==> config.mk <==
export PLATFORM = asap7
export DESIGN_NAME = fetch_stage
export DESIGN_NICKNAME = d
export VERILOG_FILES = /design/src/rtl/fetch_stage.sv
export SDC_FILE = /design/constraint.sdc
export NUM_CORES = 1
export LEC_CHECK = 0
export ABC_CLOCK_PERIOD_IN_PS = 210
export BUFFER_PORTS_ARGS = -buffer_cell BUFx2_ASAP7_75t_R
export CAP_MARGIN = 5
export CORE_AREA = 1 1 18.9 19.1
export CORNER = BC
export DETAILED_ROUTE_END_ITERATION = 10
export DIE_AREA = 0 0 19.9 20.1
export GPL_TIMING_DRIVEN = 0
export PLACE_DENSITY_LB_ADDON = 0.05
export RECOVER_POWER = 50
export SLEW_MARGIN = 10
export SYNTH_ARGS = -nofsm -noshare
export SYNTH_HDL_FRONTEND = slang
export SYNTH_SLANG_ARGS = --single-unit
==> constraint.sdc <==
# times in ps, capacitances in fF
create_clock -name clk -period 210 [get_ports clk]
set_clock_uncertainty 20 [all_clocks]
set_input_delay 21 -clock clk [delete_from_list [all_inputs] [get_ports clk]]
set_output_delay 21 -clock clk [all_outputs]
set_load 5 [all_outputs]
==> src/rtl/fetch_stage.sv <==
// fetch_stage: instruction fetch with in-order prefetch FIFO and redirect discard.
// Optional macro FETCH_PC_PLUS8_EN: pc reports the fetch address + 8 (ARM R15 view).
module fetch_stage #(
  parameter int unsigned   N        = 32,
  parameter logic [N-1:0]  RESET_PC = 32'h0000_0000,
  parameter int unsigned   DEPTH    = 2
) (
  input  logic         clk,
  input  logic         rst_n,
  output logic         imem_req,
  output logic [N-1:0] imem_addr,
  input  logic         imem_gnt,
  input  logic         imem_rvalid,
  input  logic [N-1:0] imem_rdata,
  output logic [N-1:0] inst,
  output logic [N-1:0] pc,
  output logic         inst_valid,
  input  logic         deco_ready,
  input  logic         redirect,
  input  logic [N-1:0] redirect_pc
);

  localparam int unsigned   AW       = $clog2(DEPTH);
  localparam int unsigned   CW       = AW + 1;
  localparam logic [CW-1:0] LP_DEPTH = CW'(DEPTH);
  localparam logic [N-1:0]  LP_STEP  = N'(4);

  logic          r_run;
  logic [N-1:0]  r_addr;
  logic [N-1:0]  r_rsp_pc;
  logic [CW-1:0] r_out;
  logic [CW-1:0] r_disc;
  logic [CW-1:0] r_count;
  logic [AW-1:0] r_wptr;
  logic [AW-1:0] r_rptr;
  logic [N-1:0]  r_mem_inst [DEPTH];
  logic [N-1:0]  r_mem_pc   [DEPTH];

  logic          w_room;
  logic          w_accept;
  logic          w_resp;
  logic          w_push;
  logic          w_pop;
  logic [CW-1:0] w_out_nxt;
  logic [N-1:0]  w_target;
  logic [N-1:0]  w_head_pc;
  logic [1:0]    w_unused_lo;

  assign w_unused_lo = redirect_pc[1:0];
  assign w_target    = {redirect_pc[N-1:2], 2'b00};

  // Outstanding requests plus buffered entries may never exceed the FIFO size.
  assign w_room    = ({1'b0, r_out} + {1'b0, r_count}) < {1'b0, LP_DEPTH};
  assign imem_req  = r_run & ~redirect & w_room;
  assign imem_addr = r_addr;

  assign w_accept  = imem_req & imem_gnt;
  assign w_resp    = imem_rvalid & (r_out != '0);
  assign w_out_nxt = r_out + CW'(w_accept) - CW'(w_resp);

  assign inst_valid = (r_count != '0);
  assign w_push     = w_resp & ~redirect & (r_disc == '0);
  assign w_pop      = inst_valid & deco_ready & ~redirect;

  // Kept responses are always sequential from the last redirect target, so the
  // response address is tracked by a single counter instead of an address queue.
  always_ff @(posedge clk or negedge rst_n) begin
    if (!rst_n) begin
      r_run    <= 1'b0;
      r_addr   <= RESET_PC;
      r_rsp_pc <= RESET_PC;
      r_out    <= '0;
      r_disc   <= '0;
      r_count  <= '0;
      r_wptr   <= '0;
      r_rptr   <= '0;
    end else begin
      r_run <= 1'b1;
      r_out <= w_out_nxt;
      if (redirect) begin
        r_addr   <= w_target;
        r_rsp_pc <= w_target;
        r_disc   <= w_out_nxt;
        r_count  <= '0;
        r_wptr   <= '0;
        r_rptr   <= '0;
      end else begin
        if (w_accept) begin
          r_addr <= r_addr + LP_STEP;
        end
        if (w_resp && (r_disc != '0)) begin
          r_disc <= r_disc - CW'(1);
        end
        if (w_push) begin
          r_rsp_pc <= r_rsp_pc + LP_STEP;
          r_wptr   <= r_wptr + AW'(1);
        end
        if (w_pop) begin
          r_rptr <= r_rptr + AW'(1);
        end
        r_count <= r_count + CW'(w_push) - CW'(w_pop);
      end
    end
  end

  always_ff @(posedge clk) begin
    if (w_push) begin
      r_mem_inst[r_wptr] <= imem_rdata;
      r_mem_pc[r_wptr]   <= r_rsp_pc;
    end
  end

`ifdef FETCH_PC_PLUS8_EN
  assign w_head_pc = r_mem_pc[r_rptr] + N'(8);
`else
  assign w_head_pc = r_mem_pc[r_rptr];
`endif

  // Outputs read zero while empty so reset and flushed states look identical.
  assign inst = inst_valid ? r_mem_inst[r_rptr] : '0;
  assign pc   = inst_valid ? w_head_pc : '0;

endmodule

==> flow_metrics.tcl, run 1 <==
set metrics [dict create \
    cts-root-buf "BUFx4_ASAP7_75t_R" \
    antenna_cell_count 0 \
    cts_buffers 17 \
    crit-reg2reg-launch "r_rsp_pc[5]$_DFFE_PN0P_" \
    die_w_um 19.9 \
    row_count 66 \
    fraction_of_layout_instances_using_a_drive_strength_above_1_pct 54.4 \
    worstRegToRegCells 6 \
    worst-slew-pin-transition_ps 246 \
    fin_cells 1897 \
    grt_first_pass_wirelength_um 6350 \
    sequential_fraction_of_the_synthesis_area_pct 43.9 \
    biggest_area_consumer_among_synthesized_cells "DFFHQNx1_ASAP7_75t_R" \
    switching_share_pct 30.1 \
    power.share.clock_pct 25.2 \
    synthesis.area_um2 142 \
    slew_violations 0 \
    synth.lib_cells_used.distinct 38 \
    worst_setup_path_start_kind "flip-flop" \
    synth_top_cells_by_area "DFFHQNx1_ASAP7_75t_R 25%, DFFASRHQNx1_ASAP7_75t_R 18%, AO21x1_ASAP7_75t_R 8.3%, NAND2x1_ASAP7_75t_R 6.7%, OA211x2_ASAP7_75t_R 5.3%" \
    design.die.area_um2 400 \
    cp-endpoint "inst[20]" \
    synth_top_area_share_pct 25.5 \
    via_count_of_the_first_global_routing_pass 12200 \
    worst_ep_arrival_time_ps 211 \
    start_util_pct 44.5 \
    cts-htree-levels 4 \
    path_cells "NAND2x2 -> BUFx6f -> BUFx6f -> OA211x2 -> BUFx6f" \
    power_dens_cells_mw_per_mm2 22600 \
    synth_commonest_cells "135 x AO21x1_ASAP7_75t_R, 131 x INVx1_ASAP7_75t_R, 124 x DFFHQNx1_ASAP7_75t_R" \
    antenna_violating_nets_post_route 0 \
    synth_seq_cells 193 \
    rsz0062_at_grt "true" \
    clk_pin_slew_ps 16 \
    timing.critical_path.to_type "output pin" \
    timing.setup.tns_ps -6613 \
    clock-sinks 193 \
    cts_max_path_buffers 2 \
    synth_warnings 1 \
    max-vdd-ir-drop_mv 8.97 \
    failed_checks "negative hold slack, negative setup slack" \
    insertion_delay_of_the_later_clocked_pin_in_the_worst_skew_pair_ps 65 \
    final.min_clock_period_ps 252 \
    synth.most_common_cell "AO21x1_ASAP7_75t_R" \
    placed_cells_incl_taps 1456 \
    final_net_count 1822 \
    cap_viol_max_count 0 \
    detailedRoute.firstIterationViolations 232 \
    worst-path-stages 5 \
    crit_path_max_incr_delay_ps 50 \
    p_int_mw 3.43 \
    detailed_place_hpwl_um 2600 \
    worst_slack_ps -42.5 \
    cts_tree "built" \
    wl_um 4190 \
    drc_errors 0 \
    flow.area_growth_from_synthesis_pct 53.1 \
    syn_area_per_cell_um2 0.130 \
    path_buf_inv 3 \
    dr.pass1.iters 4 \
    cpLargestDelayFamily "buffers and inverters" \
    static-leakage-power_nw 156 \
    min-delay-path-class "in -> async" \
    largest_net_degree_at_the_start_of_global_routing 65 \
    netlist_instances 1092 \
    synth-main-ff-cell "DFFHQNx1_ASAP7_75t_R" \
    run_status "finished with violations" \
    port_buffers 160 \
    post_drt_via_cell_ratio 6.82 \
    timing.rr.end "r_rsp_pc[30]$_DFFE_PN0P_" \
    grt-ovfl-total 0 \
    hold-worst-slack_ps -2.06 \
    worst_ep_required_time_ps 169 \
    max_clock_freq_mhz 3960 \
    setup_viol_count_final 253 \
    gp_routability_congestion 0.562 \
    critical_path.slowest_cell "DFFASRHQNx1_ASAP7_75t_R" \
    proportion_of_power_drawn_by_combinational_gates_pct 28.8 \
    asyncSetResetFlopFracSynth_pct 35.8 \
    postLayoutCoreUtil_pct 68.2 \
    p_seq_share_pct 46.0 \
    switching_power_mw 1.48 \
    critical-path-top-cell-by-count "BUFx6f_ASAP7_75t_R" \
    regToRegSetupSlack_ps -38 \
    critPathKind "reg -> out" \
    placeableCoreArea_um2 319 \
    timing.max_slew.rel_slack_pct 23.2 \
    hold_violations 1 \
    wl_per_cell_um 2.21 \
    critPathMaxFanout 5 \
    grt_usage_pct 12.6 \
    critPathLaunch "r_count[0]$_DFF_PN0_" \
    vias 12900 \
    die_height_um 20.1 \
    boundaryPins 168 \
    finalCritPeriodShare_pct 120 \
]
-- routing by layer --
layer | track usage, % | up-vias | routed length [µm] | part of all wire [%]
M4 | 2.85 | 108 | 403 | 9.6
M7 | 0 | - | 0 | 0
M3 | 27.7 | 783 | 2180 | 52
M2 | 27.4 | 7052 | 1490 | 36
M1 | - | 4997 | - | -
M5 | 2.77 | 0 | 111 | 2.7
M6 | 0 | 0 | 0 | 0
-- cell families after synthesis --
kind of cell	synth area share, %
AOI/OAI and AO/OA	25.2
xor gates and xnor gates	0.689
buffers and inverters	8.49
DFF	43.9
other	0.0617
and+or+nand+nor	21.6
-- power by group through the flow --
stage / clock (mW) / combinational (mW) / sequential (mW)
floorplan: 0 / 0.911 / 2.20
global placement: 0 / 1.06 / 2.23
detailed placement: 0 / 1.07 / 2.23
CTS: 1.25 / 1.33 / 2.21
global route: 1.28 / 1.47 / 2.27
finish: 1.24 / 1.41 / 2.25
-- per-stage QoR --
| stage | total power, mW | setup WS, ps | area [µm²] |
|---|---|---|---|
| final | 4.90 | -42.5 | 217 |
| after global routing | 5.03 | -49.3 | 217 |
| after CTS | 4.80 | -42.8 | 212 |
| after detailed placement | 3.30 | -43.4 | 163 |
| after global placement | 3.29 | -43.3 | 163 |
| after floorplan | 3.11 | -30.2 | 148 |
-- area by class of cell --
class / instances / area [µm²]
sequential: 193 / 62.3
tap: 132 / 3.85
clock inverter: 8 / 0.671
buffer: 79 / 11.2
clock buffer: 24 / 5.06
timing repair buffer: 573 / 51.8
multi-input combinational: 683 / 73.3
inverter: 131 / 5.73
tie: 74 / 3.24
fill: 1599 / 101
-- cells in the final DEF (no fill, tap or decap), types with 4 or more instances in the layout --
cell	instances
AND2x2_ASAP7_75t_R	36
AND2x4_ASAP7_75t_R	11
AND3x1_ASAP7_75t_R	15
AND4x1_ASAP7_75t_R	8
AO21x1_ASAP7_75t_R	135
AO221x1_ASAP7_75t_R	12
AO22x1_ASAP7_75t_R	9
AO32x1_ASAP7_75t_R	27
AOI21x1_ASAP7_75t_R	10
BUFx10_ASAP7_75t_R	16
BUFx12f_ASAP7_75t_R	27
BUFx2_ASAP7_75t_R	439
BUFx3_ASAP7_75t_R	54
BUFx4f_ASAP7_75t_R	4
BUFx6f_ASAP7_75t_R	130
DFFASRHQNx1_ASAP7_75t_R	69
DFFHQNx1_ASAP7_75t_R	124
INVx1_ASAP7_75t_R	131
INVx3_ASAP7_75t_R	4
NAND2x1_ASAP7_75t_R	78
NAND2x2_ASAP7_75t_R	30
NOR2x1_ASAP7_75t_R	17
NOR2x2_ASAP7_75t_R	40
OA211x2_ASAP7_75t_R	65
OA21x2_ASAP7_75t_R	60
OAI21x1_ASAP7_75t_R	14
OR2x2_ASAP7_75t_R	9
OR3x1_ASAP7_75t_R	40
OR3x2_ASAP7_75t_R	4
OR4x1_ASAP7_75t_R	22
OR5x1_ASAP7_75t_R	13
TIEHIx1_ASAP7_75t_R	70
TIELOx1_ASAP7_75t_R	4
XNOR2x2_ASAP7_75t_R	5
-- worst min-delay path: cells and delay by family --
kind                   cells  cell delay [ps]
buffers and inverters      3               89
-- how the worst min path moves through the flow --
stage	from	to	slack, ps	cells after the start
floorplan	rst_n	imem_addr[10]$_DFFE_PN0P_	-16	0
global placement	r_mem_pc[0][13]$_DFFE_PP_	r_mem_pc[0][13]$_DFFE_PP_	16	1
detailed placement	r_mem_pc[0][15]$_DFFE_PP_	r_mem_pc[0][15]$_DFFE_PP_	17	1
CTS	redirect_pc[28]	imem_addr[28]$_DFFE_PN0P_	0.9	6
global route	rst_n	imem_addr[30]$_DFFE_PN0P_	3	3
finish	rst_n	imem_addr[30]$_DFFE_PN0P_	-2	3
-- what timing repair did --
item | CTS | global route
resized for setup | 382 | 86
gates cloned | 34 | 4
endpoints found under the hold margin | 192 | 1
hold buffers | 304 | 1
pin swaps | 62 | 45
setup endpoints to repair | 251 | 254
setup buffers | 53 | 22
-- registers in the layout, indices dropped and copies added (netlist names) --
register    count
r_out           2
r_count         2
r_disc          2
r_mem_pc       60
r_rptr          1
r_mem_inst     64
r_run           1
r_wptr          1
imem_addr      30
r_rsp_pc       30
No activity file was read; power rests on OpenSTA's default activity.
==> inputs of run 2 (changes only) <==
--- a/config.mk
+++ b/config.mk
@@ -5,14 +5,14 @@
 export SDC_FILE = /design/constraint.sdc
 export NUM_CORES = 1
 export LEC_CHECK = 0
-export ABC_CLOCK_PERIOD_IN_PS = 210
+export ABC_CLOCK_PERIOD_IN_PS = 286
 export BUFFER_PORTS_ARGS = -buffer_cell BUFx2_ASAP7_75t_R
 export CAP_MARGIN = 5
 export CORE_AREA = 1 1 18.9 19.1
 export CORNER = BC
 export DETAILED_ROUTE_END_ITERATION = 10
 export DIE_AREA = 0 0 19.9 20.1
-export GPL_TIMING_DRIVEN = 0
+export GPL_TIMING_DRIVEN = 1
 export PLACE_DENSITY_LB_ADDON = 0.05
 export RECOVER_POWER = 50
 export SLEW_MARGIN = 10
==> constraint.sdc (replaced) <==
# times in ps, capacitances in fF
create_clock -name clk -period 286 [get_ports clk]
set_clock_uncertainty 20 [all_clocks]
set_input_delay 28.6 -clock clk [delete_from_list [all_inputs] [get_ports clk]]
set_output_delay 28.6 -clock clk [all_outputs]
set_load 5 [all_outputs]
==> flow_metrics.tcl, run 2 (synthesis gave the netlist of run 1 again) <==
set metrics [dict create \
    rsz0062_at_grt "true" \
    start_util_pct 44.5 \
    gp_routability_congestion 0.550 \
    cts-root-buf "BUFx4_ASAP7_75t_R" \
    layout_common_cells "438 x BUFx2_ASAP7_75t_R, 135 x AO21x1_ASAP7_75t_R, 131 x INVx1_ASAP7_75t_R" \
    timing.critical_path.to_type "output pin" \
    crit_path_max_incr_delay_ps 51 \
    setup_viol_count_final 45 \
    grt_usage_pct 10.0 \
    detailed_place_hpwl_um 2160 \
    placeableCoreArea_um2 319 \
    via_count_of_the_first_global_routing_pass 10800 \
    power_dens_cells_mw_per_mm2 19500 \
    wl_per_cell_um 1.95 \
    hold-worst-slack_ps 4.48 \
    registers.top_by_ff_count "r_mem_inst" \
    worst_ep_arrival_time_ps 264 \
    cts-htree-levels 4 \
    max_clock_freq_mhz 3190 \
    final.min_clock_period_ps 313 \
    die_height_um 20.1 \
    run_status "finished with violations" \
    cts_buffers 17 \
    timing.max_slew.rel_slack_pct 24.2 \
    failed_checks "negative setup slack" \
    final_net_count 1632 \
    worst_setup_path_start_kind "flip-flop" \
    reg.largest.list "r_mem_inst (64), r_mem_pc (60)" \
    fraction_of_layout_instances_using_a_drive_strength_above_1_pct 44.1 \
    worst_slack_ps -27.1 \
    cap_viol_max_count 0 \
    hold_violations 0 \
    n_fill_cell 1822 \
    grt_first_pass_wirelength_um 5270 \
    min-delay-path-class "in -> reg" \
    critPathKind "reg -> out" \
    grt-ovfl-total 0 \
    antenna_cell_count 0 \
    wl_um 3330 \
    post_place_cell_area_um2 158 \
    timing.setup.tns_ps -802 \
    postLayoutCoreUtil_pct 58.0 \
    clk_pin_slew_ps 16 \
    insertion_delay_of_the_later_clocked_pin_in_the_worst_skew_pair_ps 64 \
    boundaryPins 168 \
    p_total_mw 3.60 \
    static-leakage-power_nw 108 \
    post_drt_via_cell_ratio 6.84 \
    path_cells "BUFx24 -> NAND2x1 -> OA211x2 -> BUFx2" \
    fin_area_um2 185 \
    critical_path.slowest_cell "DFFASRHQNx1_ASAP7_75t_R" \
    cts_max_path_buffers 2 \
    design.die.area_um2 400 \
    flow.area_growth_from_synthesis_pct 30.1 \
    detailedRoute.firstIterationViolations 357 \
    vias 11700 \
    antenna_violating_nets_post_route 0 \
    drc_errors 0 \
    die_w_um 19.9 \
    place_ws_ps 20.4 \
    max-vdd-ir-drop_mv 6.71 \
    cts_tree "built" \
    worst-slew-pin-transition_ps 243 \
    largest_reg_flops 64 \
    clock-sinks 193 \
    critPathMaxFanout 100 \
    fin_cells 1706 \
    dr.pass1.iters 4 \
    row_count 66 \
    layout.cells.most_common "BUFx2_ASAP7_75t_R" \
    worst_ep_required_time_ps 237 \
    finalCritPeriodShare_pct 109 \
    slew_violations 0 \
    largest_net_degree_at_the_start_of_global_routing 101 \
    port_buffers 161 \
    placed_cells_incl_taps 1407 \
]
## run 2: cell types whose count changed in the layout (fill, tap and decap cells not counted), moves of 10 or more
cell,before,now
AND2x2_ASAP7_75t_R,36,46
AND2x4_ASAP7_75t_R,11,0
BUFx12f_ASAP7_75t_R,27,0
BUFx3_ASAP7_75t_R,54,18
BUFx6f_ASAP7_75t_R,130,7
NAND2x1_ASAP7_75t_R,78,106
NAND2x2_ASAP7_75t_R,30,2
NOR2x1_ASAP7_75t_R,17,55
NOR2x2_ASAP7_75t_R,40,1
## run 2: final timing paths
path,slack (ps),depth (start not counted),to,start
hold reg to reg,17,1,r_mem_pc[0][13]$_DFFE_PP_,r_mem_pc[0][13]$_DFFE_PP_
setup reg to reg,8,7,r_rsp_pc[13]$_DFFE_PN0P_,r_out[1]$_DFF_PN0_
setup / recovery,-27,4,inst[30],r_rptr$_DFFE_PN0P_
hold / removal,4,7,r_rsp_pc[15]$_DFFE_PN0P_,redirect_pc[15]
min in group asynchronous,38,5,imem_addr[31]$_DFFE_PN0P_,rst_n
max in group asynchronous,151,5,r_rsp_pc[9]$_DFFE_PN0P_,rst_n
## run 2: metal layers
metal | global-route usage (%) | up-vias | wire length, µm
M7 | 0 | - | 0
M6 | 0 | 0 | 0
M5 | 2.03 | 0 | 76
M4 | 2.70 | 82 | 321
M3 | 19.5 | 621 | 1540
M2 | 24.8 | 6344 | 1380
M1 | - | 4617 | -
## run 2: final cells by class
class / instances / area, µm² / area share (%)
Multi-Input combinational cell: 681 / 67.7 / 36.7
Sequential cell: 193 / 62.3 / 33.8
Timing Repair Buffer: 464 / 35.0 / 19.0
Clock buffer: 29 / 6.56 / 3.55
Inverter: 131 / 5.73 / 3.10
Tap cell: 132 / 3.85 / 2.09
Tie cell: 74 / 3.24 / 1.75
Clock inverter: 2 / 0.175 / 0.0948
## run 2: what timing repair did
item / 4_1_cts / 5_1_grt
hold endpoints to repair: 200 / 0
resized for setup: 1 / 6
hold buffers: 267 / 0
setup endpoints to repair: 32 / 54
setup buffers: 0 / 1
## run 2: critical path: cells and delay by family (launching register included)
| kind | cells | cell delay [ps] |
|---|---|---|
| flip-flops | 1 | 51 |
| buffers and inverters | 2 | 48 |
| AND/OR/NAND/NOR | 1 | 30 |
| AO/OA/AOI/OAI | 1 | 23 |
## run 2: report_power, final
part | internal, mW | switching [mW] | leakage, nW | total [mW]
Clock | 0.656 | 0.386 | 6.50 | 1.04
Sequential | 1.40 | 0.213 | 27.0 | 1.61
Combinational | 0.543 | 0.406 | 75.0 | 0.949
==> inputs of run 3 (changes only) <==
--- a/config.mk
+++ b/config.mk
@@ -13,7 +13,7 @@
 export DETAILED_ROUTE_END_ITERATION = 10
 export DIE_AREA = 0 0 19.9 20.1
 export GPL_TIMING_DRIVEN = 1
-export PLACE_DENSITY_LB_ADDON = 0.05
+export PLACE_DENSITY = 0.66
 export RECOVER_POWER = 50
 export SLEW_MARGIN = 10
 export SYNTH_ARGS = -nofsm -noshare
==> flow_metrics.tcl, run 3 (synthesis gave the netlist of run 1 again) <==
set metrics [dict create \
    placeableCoreArea_um2 319 \
    cpLargestDelayFamily "flip-flops" \
    post_drt_via_cell_ratio 6.86 \
    worst_ep_arrival_time_ps 229 \
    crit-reg2reg-launch "r_out[1]$_DFF_PN0_" \
    power_dens_cells_mw_per_mm2 19100 \
    setup_viol_count_final 0 \
    path_cells "BUFx24 -> NAND2x1 -> OA211x2 -> BUFx2" \
    die_w_um 19.9 \
    flow.area_growth_from_synthesis_pct 32.2 \
    port_buffers 161 \
    min-delay-path-class "in -> reg" \
    run_status "finished clean" \
    fin_cells 1717 \
    cts-htree-levels 4 \
    detailed_place_hpwl_um 2200 \
    crit_path_max_incr_delay_ps 55 \
    grt_first_pass_wirelength_um 5290 \
    cts-root-buf "BUFx4_ASAP7_75t_R" \
    start_util_pct 44.5 \
    clk_pin_slew_ps 17 \
    worst_ep_required_time_ps 237 \
    wl_per_cell_um 1.95 \
    timing.critical_path.to_type "output pin" \
    fraction_of_layout_instances_using_a_drive_strength_above_1_pct 44.8 \
    insertion_delay_of_the_later_clocked_pin_in_the_worst_skew_pair_ps 66 \
    critPathMaxFanout 45 \
    detailedRoute.firstIterationViolations 345 \
    slew_violations 0 \
    wl_um 3350 \
    critPathKind "reg -> out" \
    cts_tree "built" \
    design.die.area_um2 400 \
    timing.max_slew.rel_slack_pct 58.7 \
    max_clock_freq_mhz 3610 \
    critPathLaunch "r_rptr$_DFFE_PN0P_" \
    hold_violations 0 \
    static-leakage-power_nw 111 \
    cts_buffers 17 \
    worst_setup_path_start_kind "flip-flop" \
    antenna_cell_count 0 \
    grt-ovfl-total 0 \
    rsz0062_at_grt "true" \
    holdCritStartpoint "imem_rdata[10]" \
    via_count_of_the_first_global_routing_pass 11000 \
    largest_reg_flops 64 \
    largest_net_degree_at_the_start_of_global_routing 91 \
    timing.setup.tns_ps 0 \
    final_net_count 1642 \
    vias 11800 \
    layout_common_cells "434 x BUFx2_ASAP7_75t_R, 135 x AO21x1_ASAP7_75t_R, 131 x INVx1_ASAP7_75t_R" \
    max-vdd-ir-drop_mv 6.64 \
    clock-sinks 193 \
    final.min_clock_period_ps 277 \
    row_count 66 \
    worst-slew-pin-transition_ps 132 \
    layout.cells.most_common "BUFx2_ASAP7_75t_R" \
    boundaryPins 168 \
    cts_max_path_buffers 2 \
    reg.largest.list "r_mem_inst (64), r_mem_pc (60)" \
    gp_routability_congestion 0.551 \
    path_buf_inv 2 \
    finalCritPeriodShare_pct 96.9 \
    placed_cells_incl_taps 1410 \
    die_height_um 20.1 \
    dr.pass1.iters 4 \
    cap_viol_max_count 0 \
    antenna_violating_nets_post_route 0 \
    registers.top_by_ff_count "r_mem_inst" \
    critical_path.slowest_cell "DFFASRHQNx1_ASAP7_75t_R" \
    drc_errors 0 \
    grt_usage_pct 10.1 \
]
run 3: changes by cell type in the layout (fill, tap and decap cells not counted), moves of 2 or more:
cell and delta:
BUFx12_ASAP7_75t_R -2, BUFx2_ASAP7_75t_R -4, BUFx3_ASAP7_75t_R +11, BUFx5_ASAP7_75t_R -3
CKINVDCx5p33_ASAP7_75t_R +4, CKINVDCx6p67_ASAP7_75t_R +2, CKINVDCx8_ASAP7_75t_R +3, NAND2x1_ASAP7_75t_R -5
NAND2x2_ASAP7_75t_R +5
run 3: worst reg2reg max path, stage delays in order (launching register included):
cell and delay [ps]:
DFFASRHQNx1_ASAP7_75t_R 43, BUFx3_ASAP7_75t_R 19, NAND2x1_ASAP7_75t_R 12, AND5x1_ASAP7_75t_R 52, AND2x2_ASAP7_75t_R 37, BUFx3_ASAP7_75t_R 35
NOR2x1_ASAP7_75t_R 22, AO21x1_ASAP7_75t_R 17, BUFx2_ASAP7_75t_R 14
run 3: worst paths after layout:
check | to | slack, ps | depth (start not counted)
setup reg to reg | r_mem_inst[0][28]$_DFFE_PP_ | 11 | 8
setup / recovery | pc[8] | 9 | 4
max in group asynchronous | r_rptr$_DFFE_PN0P_ | 194 | 6
hold / removal | r_mem_inst[1][10]$_DFFE_PP_ | 2 | 6
hold reg to reg | r_mem_pc[0][13]$_DFFE_PP_ | 17 | 1
min in group asynchronous | imem_addr[4]$_DFFE_PN0P_ | 7 | 5
run 3: power breakdown:
part / internal [mW] / switching (mW)
clock: 0.555 / 0.452
sequential: 1.39 / 0.216
combinational: 0.549 / 0.412
total: 2.50 / 1.08
run 3: final cells by class:
cell class / instances / area (µm²)
clock buffers: 21 / 5.12
clock inverters: 11 / 3.12
fillers: 1631 / 131
inverters: 131 / 5.73
multi-input cells: 681 / 67.9
flip-flops and latches: 193 / 62.3
well taps: 132 / 3.85
tie cells: 74 / 3.24
repair buffers: 474 / 36.2
run 3: what timing repair did:
item / CTS / global route
setup endpoints to repair: 11 / 31
endpoints found under the hold margin: 168 / 0
hold buffers: 271 / 0
setup buffers: 2 / 1
cloned: 0 / 1
resized for setup: 0 / 8
run 3: through the flow:
stage | area [µm²] | hold slack, ps | total power [mW] | worst slack, ps | util (%)
finish | 187 | 2.28 | 3.58 | 8.90 | 58.9
global route | 187 | 0.825 | 3.68 | -1.57 | 58.9
CTS | 187 | 0.170 | 3.57 | 10.8 | 58.6
detailed placement | 159 | 16.8 | 2.41 | 19.8 | 49.8
global placement | 159 | 16.5 | 2.40 | 22.3 | 49.8
floorplan | 145 | -8.30 | 2.28 | 44.6 | -
run 3: per-layer routing:
| layer | wire [µm] | global-route usage (%) |
|---|---|---|
| M2 | 1230 | 23.6 |
| M3 | 1590 | 20.2 |
| M4 | 451 | 3.29 |
| M5 | 74 | 2.21 |
| M6 | 0 | 0 |
| M7 | 0 | 0 |
